File: src/rtl/result_packet_assembler_pkg.sv
// Shared types and helpers for the result packet assembler.
// Holds the controller state encoding and the packet-id width derivation.
package result_packet_assembler_pkg;

  typedef enum logic [1:0] {
    ST_IDLE  = 2'd0,
    ST_ACCUM = 2'd1,
    ST_FULL  = 2'd2
  } state_e;

  // Packet id is at least one bit wide, even for a single-packet instruction.
  function automatic int calc_pid_width(input int num_packets);
    return (num_packets > 2) ? $clog2(num_packets) : 1;
  endfunction

endpackage

File: src/rtl/result_lane_merger.sv
// Writes one packet's lanes into the accumulator at the packet's pid offset.
// Purely combinational; a pid beyond the packet range leaves the accumulator untouched.
module result_lane_merger #(
  parameter int NUM_THREADS = 4,
  parameter int NUM_LANES   = 1,
  parameter int XLEN        = 32,
  parameter int PID_WIDTH   = 2
) (
  input  logic [NUM_THREADS-1:0]      acc_tmask_i,
  input  logic [NUM_THREADS*XLEN-1:0] acc_data_i,
  input  logic [NUM_LANES-1:0]        in_tmask_i,
  input  logic [NUM_LANES*XLEN-1:0]   in_data_i,
  input  logic [PID_WIDTH-1:0]        pid_i,
  output logic [NUM_THREADS-1:0]      tmask_o,
  output logic [NUM_THREADS*XLEN-1:0] data_o
);

  localparam int NUM_PACKETS = NUM_THREADS / NUM_LANES;

  always_comb begin
    tmask_o = acc_tmask_i;
    data_o  = acc_data_i;
    for (int p = 0; p < NUM_PACKETS; p++) begin
      if (32'(pid_i) == 32'(p)) begin
        for (int j = 0; j < NUM_LANES; j++) begin
          tmask_o[p*NUM_LANES+j]              = in_tmask_i[j];
          data_o[(p*NUM_LANES+j)*XLEN +: XLEN] = in_data_i[j*XLEN +: XLEN];
        end
      end
    end
  end

endmodule

File: src/rtl/result_packet_assembler.sv
// Merges split result packets (sop..eop, by pid) into one full-width writeback for commit.
// Result valid the cycle after eop; stalls input only while holding an unaccepted result.
module result_packet_assembler
  import result_packet_assembler_pkg::*;
#(
  parameter int NUM_THREADS = 4,
  parameter int NUM_LANES   = 1,
  parameter int XLEN        = 32,
  parameter int NW_WIDTH    = 2,
  parameter int UUID_WIDTH  = 1,
  parameter int PC_BITS     = 32,
  parameter int NR_BITS     = 6,
  parameter int NUM_PACKETS = NUM_THREADS / NUM_LANES,
  parameter int PID_WIDTH   = calc_pid_width(NUM_PACKETS)
) (
  input  logic                        clk,
  input  logic                        reset,
  input  logic                        in_valid,
  output logic                        in_ready,
  input  logic [UUID_WIDTH-1:0]       in_uuid,
  input  logic [NW_WIDTH-1:0]         in_wid,
  input  logic [PC_BITS-1:0]          in_pc,
  input  logic [NR_BITS-1:0]          in_rd,
  input  logic                        in_wb,
  input  logic [NUM_LANES-1:0]        in_tmask,
  input  logic [NUM_LANES*XLEN-1:0]   in_data,
  input  logic [PID_WIDTH-1:0]        in_pid,
  input  logic                        in_sop,
  input  logic                        in_eop,
  output logic                        out_valid,
  input  logic                        out_ready,
  output logic [UUID_WIDTH-1:0]       out_uuid,
  output logic [NW_WIDTH-1:0]         out_wid,
  output logic [PC_BITS-1:0]          out_pc,
  output logic [NR_BITS-1:0]          out_rd,
  output logic                        out_wb,
  output logic [NUM_THREADS-1:0]      out_tmask,
  output logic [NUM_THREADS*XLEN-1:0] out_data,
  output logic                        proto_err,
  output logic [31:0]                 assembled_cnt
);

  typedef struct packed {
    logic [UUID_WIDTH-1:0] uuid;
    logic [NW_WIDTH-1:0]   wid;
    logic [PC_BITS-1:0]    pc;
    logic [NR_BITS-1:0]    rd;
    logic                  wb;
  } hdr_t;

  state_e                      state_q, state_d;
  hdr_t                        hdr_q, hdr_d;
  logic [NUM_THREADS-1:0]      tmask_q, tmask_d;
  logic [NUM_THREADS*XLEN-1:0] data_q, data_d;
  logic                        proto_err_q, proto_err_d;
  logic [31:0]                 cnt_q, cnt_d;

  hdr_t                        in_hdr;
  logic                        fire_in, fire_out, pid_bad;
  logic [NUM_THREADS-1:0]      base_tmask, merged_tmask;
  logic [NUM_THREADS*XLEN-1:0] base_data, merged_data;

  assign in_hdr    = {in_uuid, in_wid, in_pc, in_rd, in_wb};
  assign out_valid = (state_q == ST_FULL);
  assign in_ready  = (state_q != ST_FULL) || out_ready;
  assign fire_in   = in_valid && in_ready;
  assign fire_out  = out_valid && out_ready;
  assign pid_bad   = 32'(in_pid) >= 32'(NUM_PACKETS);

  // A start-of-packet always builds on a cleared accumulator.
  assign base_tmask = in_sop ? '0 : tmask_q;
  assign base_data  = in_sop ? '0 : data_q;

  result_lane_merger #(
    .NUM_THREADS (NUM_THREADS),
    .NUM_LANES   (NUM_LANES),
    .XLEN        (XLEN),
    .PID_WIDTH   (PID_WIDTH)
  ) u_merger (
    .acc_tmask_i (base_tmask),
    .acc_data_i  (base_data),
    .in_tmask_i  (in_tmask),
    .in_data_i   (in_data),
    .pid_i       (in_pid),
    .tmask_o     (merged_tmask),
    .data_o      (merged_data)
  );

  always_comb begin
    state_d     = state_q;
    hdr_d       = hdr_q;
    tmask_d     = tmask_q;
    data_d      = data_q;
    proto_err_d = proto_err_q;
    cnt_d       = cnt_q + {31'd0, fire_out};
    if (fire_out) state_d = ST_IDLE;
    // An input can only fire in FULL when the result leaves too, so FULL acts as IDLE here.
    if (fire_in) begin
      if (pid_bad) begin
        proto_err_d = 1'b1;
      end else if (in_sop) begin
        if (state_q == ST_ACCUM) proto_err_d = 1'b1;
        hdr_d   = in_hdr;
        tmask_d = merged_tmask;
        data_d  = merged_data;
        state_d = in_eop ? ST_FULL : ST_ACCUM;
      end else if (state_q == ST_ACCUM) begin
        tmask_d = merged_tmask;
        data_d  = merged_data;
        if (in_eop) state_d = ST_FULL;
      end else begin
        proto_err_d = 1'b1;
      end
    end
  end

  always_ff @(posedge clk) begin
    if (!reset) begin
      state_q     <= ST_IDLE;
      hdr_q       <= '0;
      tmask_q     <= '0;
      data_q      <= '0;
      proto_err_q <= 1'b0;
      cnt_q       <= '0;
    end else begin
      state_q     <= state_d;
      hdr_q       <= hdr_d;
      tmask_q     <= tmask_d;
      data_q      <= data_d;
      proto_err_q <= proto_err_d;
      cnt_q       <= cnt_d;
    end
  end

  assign out_uuid      = hdr_q.uuid;
  assign out_wid       = hdr_q.wid;
  assign out_pc        = hdr_q.pc;
  assign out_rd        = hdr_q.rd;
  assign out_wb        = hdr_q.wb;
  assign out_tmask     = tmask_q;
  assign out_data      = data_q;
  assign proto_err     = proto_err_q;
  assign assembled_cnt = cnt_q;

endmodule

File: config.mk
export PLATFORM = asap7
export DESIGN_NAME = result_packet_assembler
export DESIGN_NICKNAME = d
export VERILOG_FILES = /design/src/rtl/result_packet_assembler_pkg.sv /design/src/rtl/result_lane_merger.sv /design/src/rtl/result_packet_assembler.sv
export SDC_FILE = /design/constraint.sdc
export NUM_CORES = 1
export LEC_CHECK = 0
export BUFFER_PORTS_ARGS = -buffer_cell BUFx2_ASAP7_75t_R
export CAP_MARGIN = 0
export CORE_AREA = 1 1 17.1 17.3
export CORNER = TC
export DETAILED_ROUTE_END_ITERATION = 8
export DIE_AREA = 0 0 18.1 18.3
export GPL_TIMING_DRIVEN = 0
export PLACE_DENSITY = 0.75
export SLEW_MARGIN = 40
export SYNTH_ARGS = -nofsm -noshare
export SYNTH_HDL_FRONTEND = slang
export SYNTH_SLANG_ARGS = --single-unit
File: constraint.sdc
# times in ps, capacitances in fF
create_clock -name clk -period 335 [get_ports clk]
set_clock_uncertainty 20 [all_clocks]
set_input_delay 16.75 -clock clk [delete_from_list [all_inputs] [get_ports clk]]
set_output_delay 16.75 -clock clk [all_outputs]
set_load 0.5 [all_outputs]
==> out/qor.yml, run 1 <==
outcome: "completed"
synthCells: 1042
fin_setup_tns_ps: 0
drt_iter0_markers: 273
dieWidth_um: 18.10
drt_pass1_iterations: 4
vias_per_cell: 6.910
fin_crit_ps: 333.4
layout_common_cells: "BUFx2 (739), INVx1 (219), DFFHQNx1 (208), AO21x1 (139), AND4x1 (135)"
fin_crit_sh_pct: 99.51
rows: 60
cts_htree_levels: 1
vias: 12970
fin_util_pct: 72.84
layoutNonFillerInstCount: 1877
grt_pass1_vias: 11390
synth-simple-area-share_pct: 23.95
yosysWarnings: 1
io_buffers: 289
grt_max_degree: 13
synth-async-reset-ratio_pct: 0
setup_slack_ps: 1.631
ctsLongestPathBuffers: 3
fmax_mhz: 3000
p_leak_nw: 186.8
finalHoldViolations: 0
vdd_drop_max_v: 0.005021
layout_commonest_cell: "BUFx2"
rsz0062_at_grt: "true"
required_ps: 401
core_area_sq_um: 259.8
ys_seq_area_share_pct: 46.96
max-cap-violations: 0
hold_path_class: "in2reg"
synthXorXnorAreaFrac_pct: 0.7527
start_kind: "register"
synth_top_flop_cell: "DFFHQNx1"
drive_above_1_share_pct: 52.25
cts-root-buf: "BUFx4"
area_growth_pct: 45.83
wl_per_cell_um: 2.278
synth_area_per_cell_sq_um: 0.1245
track_usage_pct: 13.91
maxSlewHeadroom_pct: 73.27
hpwlAfterDp_um: 2626
r2r_cells: 7
worstPathArrival_ps: 399
maxSlewViolCount: 0
path_clk_slew_ps: 16
overflow: 0
die_y_um: 18.30
start_util_pct: 49.95
endpoint_kind: "register"
dp_slack_ps: 6.719
synth_comb_area_leader: "simple AND/OR/NAND/NOR gates"
cts.sinks: 209
timing.hold.ws_ps: 4.122
num_io_pins: 292
drc: 0
cts_buffers: 25
post-route-cell-area_sq_um: 189.2
power_density_nw_per_um2: 8778
hold_path_depth: 5
synth_adder_area_share_pct: 0
grt_pass1_wl_um: 5975
power.total_mw: 1.661
dp_cells: 1451
synthesis.nets: 1125
diodes: 0
die_area_sq_um: 331.2
cp_max_fo: 10
final_nets: 1824
synth-compound-area-share_pct: 15.83
ant_nets: 0
setup_violations: 0
critPathKind: "reg2reg"
synth.distinct_cells: 31
post_dp_cell_area_sq_um: 154.3
wl_um: 4276
synthesis.area_sq_um: 129.8
synth_seq_cells: 209
gp_congestion: 0.5838
clock_latency_ps: 98
cts_tree: "built"
worst_slew_pin_slew_ps: 85.54
path summary, 6_finish.rpt:
path                                             start                         to  slack (ps)
worst min register to register  proto_err$_SDFFE_PN0P_     proto_err$_SDFFE_PN0P_          51
worst max-delay path             state_q[1]$_SDFF_PN0_  out_data[61]$_SDFFE_PN0P_           2
worst min-delay path                         in_pid[0]  out_data[97]$_SDFFE_PN0P_           4
worst max register to register   state_q[1]$_SDFF_PN0_  out_data[61]$_SDFFE_PN0P_           2
critical path: stages, from the launching register on:
cell and delay [ps]:
DFFHQNx2 73, OR2x2 38, NAND2x1 23, OR4x1 45, BUFx2 44, AND4x1 38, AO21x1 20, BUFx2 19
layer usage:
layer	wire, um	vias up	GRT usage (%)
M1	-	4887	-
M2	1332	6621	30.04
M3	2078	1184	28.50
M4	565	270	4.279
M5	294	6	5.167
M6	0	2	0
M7	3	-	0
kinds of logic (layout without fill, tap and decap cells):
kind of cell / Yosys count / in the layout
and+or+nand+nor: 320 / 321
buffers and inverters: 302 / 1016
DFF: 209 / 209
AOI/OAI and AO/OA: 205 / 205
xor gates and xnor gates: 6 / 6
flip-flops by register name, indices dropped and copies added (netlist names):
register,count
out_wb,1
out_pc,32
out_tmask,4
proto_err,1
out_uuid,1
out_rd,6
out_wid,2
assembled_cnt,32
state_q,2
out_data,128
what timing repair did:
action / CTS / global route
endpoints found under the setup margin: 0 / 94
setup buffers: 0 / 0
resized for setup: 0 / 9
hold endpoints to repair: 209 / 27
hold buffers: 301 / 81
cells in the mapped netlist, drive strengths merged, types with 5 or more instances:
cell type | instances | share of area [%]
OR4 | 22 | 1.7
DFFHQN | 209 | 47
AND4 | 135 | 11
NAND2 | 47 | 3.2
OA211 | 45 | 4.0
OR2 | 5 | 0.34
BUF | 82 | 5.1
OR3 | 21 | 1.4
AND2 | 44 | 3.0
AO31 | 6 | 1.1
AND3 | 21 | 1.4
NOR2 | 10 | 0.67
AO21 | 143 | 9.7
INV | 220 | 7.4
XNOR2 | 6 | 0.75
OAI21 | 6 | 0.54
AND5 | 8 | 0.72
final cells by class:
| cell class | instances | area (sq um) |
|---|---|---|
| Multi-Input combinational cell | 532 | 52.91 |
| Tap cell | 120 | 3.499 |
| Sequential cell | 209 | 60.96 |
| Fill cell | 1160 | 70.57 |
| Inverter | 220 | 9.637 |
| Clock inverter | 2 | 0.2187 |
| Buffer | 82 | 6.736 |
| Clock buffer | 41 | 6.371 |
| Timing Repair Buffer | 671 | 48.92 |
power breakdown:
| group | total, mW | leakage [nW] | switching (mW) | internal (mW) |
|---|---|---|---|---|
| registers | 0.781 | 46.2 | 0.0120 | 0.769 |
| logic | 0.244 | 132 | 0.112 | 0.132 |
| clock network | 0.636 | 8.79 | 0.278 | 0.358 |
| total | 1.66 | 187 | 0.402 | 1.26 |
No activity file was read; power rests on OpenSTA's default activity.
==> run 2: changes to the inputs <==
- CORE_AREA: 1 1 17.1 17.3 -> 1 1 19.2 19.4
- DIE_AREA: 0 0 18.1 18.3 -> 0 0 20.2 20.4
- PLACE_DENSITY: 0.75 -> 0.73
- RECOVER_POWER: unset -> 25
- SYNTH_HIERARCHICAL: unset -> 1
- SYNTH_MINIMUM_KEEP_SIZE: unset -> 0
==> run 2 against run 1 <==
Compared with the run above: fmax rose by 1.3%; final cell count rose by 15%; sequential cell count did not move; worst hold slack improved by 3.3 ps; cell area is 15% higher; critical endpoint is now out_data[78]$_SDFFE_PN0P_.
==> out/qor.yml, run 2 <==
drt_iter0_markers: 304
hold_path_depth: 6
worstPathArrival_ps: 392
dieWidth_um: 20.20
critPathKind: "reg2reg"
fin_setup_tns_ps: 0
yosysWarnings: 33
path_clk_slew_ps: 16
track_usage_pct: 14.54
cts_buffers: 26
cp_max_fo: 10
fmax_mhz: 3037
m2_length_um: 1757
diodes: 0
cts_tree: "built"
p_int_mw: 1.393
gp_congestion: 0.6124
finalHoldViolations: 0
yosysTopAreaCell: "DFFHQNx1"
layout_commonest_cell: "BUFx2"
power_switching_mw: 0.5041
swShare_pct: 26.56
overflow: 0
ys_top_cells_by_area: "DFFHQNx1 (37%), OA211x2 (12%), OR2x2 (7.5%)"
core_area_sq_um: 328.2
final_nets: 2098
post-route-cell-area_sq_um: 217.7
max-cap-violations: 0
clkPwrFrac_pct: 31.8
synth_seq_cells: 209
slowest_stage: "DFFHQNx1"
vias_per_cell: 7.110
layout_common_cells: "BUFx2 (635), INVx1 (212), DFFHQNx1 (208), OA211x2 (175), OR2x2 (143)"
endpoint_kind: "register"
area_growth_pct: 30.95
synth_most_common_cell: "INVx1"
maxSlewViolCount: 0
dr_wl_m4_um: 687
rsz0062_at_grt: "false"
largest_register_ffs: 128
post_dp_cell_area_sq_um: 191.0
rows: 67
vias: 15380
p_leak_nw: 208.2
drc: 0
cts-root-buf: "BUFx4"
vdd_drop_max_v: 0.002873
synth_comb_area_leader: "simple AND/OR/NAND/NOR gates"
synth_area_per_cell_sq_um: 0.1167
wl_um: 5107
fin_util_pct: 66.31
drt_pass1_iterations: 4
synth.distinct_cells: 31
synthXorXnorAreaFrac_pct: 0.7895
clock_latency_ps: 100
required_ps: 398
fillers: 1713
outcome: "completed"
hpwlAfterDp_um: 3415
power_density_nw_per_um2: 8719
setup_violations: 0
pwr-share-comb_pct: 23.8
crit_path_frequent_cell: "BUFx2"
wl_per_cell_um: 2.361
num_io_pins: 292
synth-async-reset-ratio_pct: 0
ctsLongestPathBuffers: 3
timing.hold.ws_ps: 7.443
grt_pass1_wl_um: 7632
dp_cells: 1845
synth-compound-area-share_pct: 21.47
synth_top_flop_cell: "DFFHQNx1"
synthesis.nets: 1507
ys_top_cells_by_count: "INVx1 (212), DFFHQNx1 (209), OA211x2 (175)"
cts_htree_levels: 1
start_kind: "register"
slowest_delay_ps: 55
hold_path_class: "in2reg"
synth_adder_area_share_pct: 0
maxSlewHeadroom_pct: 70.31
ys_seq_area_share_pct: 36.67
pwr-share-seq_pct: 44.4
fin_crit_sh_pct: 98.28
r2r_cells: 8
die_y_um: 20.40
grt_max_degree: 14
synth_top_area_share_pct: 36.67
dr_wl_m3_um: 2467
synthCells: 1424
worst_slew_pin_slew_ps: 94.99
ant_nets: 0
die_area_sq_um: 412.1
drive_above_1_share_pct: 56.48
fin_crit_ps: 329.2
synthesis.area_sq_um: 166.2
layoutNonFillerInstCount: 2163
io_buffers: 287
cts.sinks: 209
cp_cell_sequence: "INVx1 > OR3x1 > BUFx3 > AND3x1 > BUFx2 > BUFx4f > BUFx2 > OA211x2"
grt_pass1_vias: 14270
synth-simple-area-share_pct: 29.07
start_util_pct: 50.64
run 2: changes by cell type in the layout (fill, tap and decap cells not counted), sizes merged, moves of 8 or more:
cell / before / now
OR3: 21 / 32
AO21: 143 / 133
AND3: 21 / 119
OR2: 5 / 143
OAI21: 6 / 16
BUF: 794 / 721
INV: 222 / 214
NOR2: 10 / 133
AND4: 135 / 0
AND5: 8 / 0
OA211: 45 / 175
run 2: stage by stage:
step | setup slack [ps] | power (mW)
3_5_place_dp | -4.565 | 1.251
6_report | 5.756 | 1.898
5_1_grt | 1.006 | 1.945
3_3_place_gp | -3.198 | 1.249
2_1_floorplan | 23.45 | 1.133
4_1_cts | 3.452 | 1.888
run 2: area by class of cell:
cell class,instances,area [sq um],share of cell area [%]
Clock buffer,42,6.124,2.814
Sequential cell,209,60.96,28.01
Multi-Input combinational cell,885,85.48,39.28
Buffer,116,10.60,4.870
Timing Repair Buffer,563,41.13,18.90
Inverter,214,9.448,4.341
Tap cell,134,3.907,1.795
run 2: logic make-up after synthesis:
family | count (synthesis)
AND/OR/NAND/NOR | 544
buffers and inverters | 330
flip-flops | 209
AO/OA/AOI/OAI | 333
XOR/XNOR | 8
run 2: worst paths after layout:
check | slack [ps] | start | endpoint
worst min-delay path | 7 | in_data[0] | out_data[0]$_SDFFE_PN0P_
worst max register to register | 6 | state_q[0]$_SDFF_PN0_ | out_data[78]$_SDFFE_PN0P_
worst min register to register | 51 | assembled_cnt[31]$_SDFF_PN0_ | assembled_cnt[31]$_SDFF_PN0_
worst max-delay path | 6 | state_q[0]$_SDFF_PN0_ | out_data[78]$_SDFFE_PN0P_
run 2: worst max-delay path: cells and delay by family (launching register included):
family,cells,cell delay (ps)
compound gates,1,33
buf+inv,5,152
flops,1,55
simple gates,2,47
run 2: what timing repair did:
action	4_1_cts	5_1_grt
resized for setup	6	4
gates cloned	0	0
setup buffers	0	6
endpoints found under the setup margin	59	44
hold buffers	269	1
hold endpoints to repair	209	3
run 2: metal layers:
| layer | vias to the layer above | share of wire [%] | track usage [%] |
|---|---|---|---|
| M1 | 5839 | - | - |
| M4 | 223 | 13 | 5.452 |
| M2 | 8046 | 34 | 31.42 |
| M7 | - | 0 | 0 |
| M3 | 1270 | 48 | 30.42 |
| M6 | 0 | 0 | 0 |
| M5 | 0 | 3.8 | 3.352 |
run 2: power by group through the flow:
stage | combinational (mW) | sequential, mW | clock, mW
3_3_place_gp | 0.385 | 0.863 | 0
5_1_grt | 0.470 | 0.843 | 0.632
2_1_floorplan | 0.273 | 0.860 | 0
3_5_place_dp | 0.388 | 0.863 | 0
4_1_cts | 0.443 | 0.841 | 0.604
6_report | 0.452 | 0.842 | 0.604
==> run 3: changes to the inputs <==
- PLACE_DENSITY: 0.73 -> 0.79
==> run 3 against run 2 <==
Compared with the run above: sequential power about the same; register-to-register slack worse by 6 ps; via count up 1.5%; setup slack worse by 6.3 ps; combinational power about the same; power up 2.3%; sequential share of layout area down 0.078 points; clock-buffer cell count up 4; the flow now finishes with violations (negative setup slack); first-iteration DRC count up 28%; worst hold slack worse by 2.4 ps; sequential cell count unchanged; non-clock buffer count down 1.
==> out/qor.yml, run 3 (synthesis results as in run 2) <==
path_clk_slew_ps: 17
setup_slack_ps: -0.5533
worstPathArrival_ps: 399
start_kind: "register"
overflow: 0
worst_slew_pin_slew_ps: 94.80
multi_input_area_sq_um: 85.47
start_util_pct: 50.64
dieWidth_um: 20.20
num_io_pins: 292
wl_um: 5173
fillers: 1559
setup_violations: 1
p_leak_nw: 208.8
final_nets: 2098
cts-root-buf: "BUFx4"
area_growth_pct: 31.28
fin_crit_sh_pct: 100.2
outcome: "complete, but fails checks"
hold_path_class: "in2reg"
violations: "negative setup slack"
power.total_mw: 1.941
power_density_nw_per_um2: 8894
cts_htree_levels: 1
maxSlewHeadroom_pct: 70.38
core_area_sq_um: 328.2
clock_latency_ps: 101
drc: 0
vias_per_cell: 7.204
largest_register_ffs: 128
endpoint_kind: "register"
finalHoldViolations: 0
required_ps: 398
layout_commonest_cell: "BUFx2"
cts_buffers: 27
io_buffers: 287
cp_max_fo: 10
cts.sinks: 209
grt_pass1_wl_um: 7722
track_usage_pct: 14.66
die_area_sq_um: 412.1
gp_congestion: 0.6191
maxSlewViolCount: 0
wl_per_cell_um: 2.387
rows: 67
vdd_drop_max_v: 0.002951
grt_max_degree: 14
max-cap-violations: 0
ctsLongestPathBuffers: 3
ant_nets: 0
grt_pass1_vias: 14510
fmax_mhz: 2980
cts_tree: "built"
vias: 15610
drive_above_1_share_pct: 56.52
hpwlAfterDp_um: 3455
drt_iter0_markers: 390
fin_crit_ps: 335.6
diodes: 0
die_y_um: 20.40
layout_common_cells: "BUFx2 (635), INVx1 (211), DFFHQNx1 (209), OA211x2 (175), OR2x2 (143)"
seq_area_sq_um: 60.94
timing.hold.ws_ps: 5.074
drt_pass1_iterations: 4
critPathKind: "reg2reg"
[run 3: final timing paths]
kind / start / endpoint / slack, ps / depth (start not counted)
worst min register to register: assembled_cnt[31]$_SDFF_PN0_ / assembled_cnt[31]$_SDFF_PN0_ / 51 / 2
worst max-delay path: assembled_cnt[2]$_SDFF_PN0_ / assembled_cnt[27]$_SDFF_PN0_ / -0.6 / 6
worst min-delay path: in_sop / out_pc[2]$_SDFFE_PN0P_ / 5 / 4
worst max register to register: assembled_cnt[2]$_SDFF_PN0_ / assembled_cnt[27]$_SDFF_PN0_ / -0.6 / 6
[run 3: critical path, stage by stage (launching register included)]
cell	delay (ps)
DFFHQNx1	65
OR4x1	43
OR4x1	59
OR4x1	53
BUFx6f	27
OR3x1	33
AOI21x1	13
[run 3: final cells by class]
type | instances | share of cell area, %
clock buffers | 46 | 3.047
repair buffers | 562 | 18.81
clock inverters | 1 | 0.03341
multi-input cells | 885 | 39.17
flip-flops and latches | 209 | 27.93
plain buffers | 116 | 4.884
well taps | 134 | 1.791
inverters | 214 | 4.337
[run 3: routing by layer]
metal | up-vias | wire (um) | global-route usage [%]
M4 | 245 | 791 | 6.030
M7 | - | 0 | 0
M2 | 8097 | 1641 | 30.54
M1 | 5842 | - | -
M3 | 1420 | 2511 | 30.84
M5 | 6 | 215 | 3.671
M6 | 0 | 13 | 0.2585
[run 3: what timing repair did]
action | in CTS | in global routing
hold buffers | 270 | 0
resized for setup | 2 | 8
pin swaps | 0 | 0
setup buffers | 0 | 5
endpoints found under the hold margin | 209 | 0
endpoints found under the setup margin | 47 | 86
[run 3: power breakdown]
group          switching (mW)  internal [mW]  total [mW]
clock                   0.280          0.364       0.644
sequential             0.0362          0.806       0.842
combinational           0.201          0.253       0.454
[run 3: metrics by stage]
| stage | cells | setup TNS, ps | setup slack (ps) | area (sq um) | utilization (%) |
|---|---|---|---|---|---|
| after floorplan | 1424 | 0 | 23.45 | 166.2 | - |
| after global placement | 1845 | 0 | 0.1757 | 191.0 | 58.20 |
| after detailed placement | 1845 | -37.62 | -2.090 | 191.0 | 58.20 |
| after CTS | 2162 | 0 | 0.3197 | 217.5 | 66.27 |
| after global routing | 2167 | -1.127 | -0.5330 | 218.2 | 66.48 |
| final | 2167 | -0.5533 | -0.5533 | 218.2 | 66.48 |
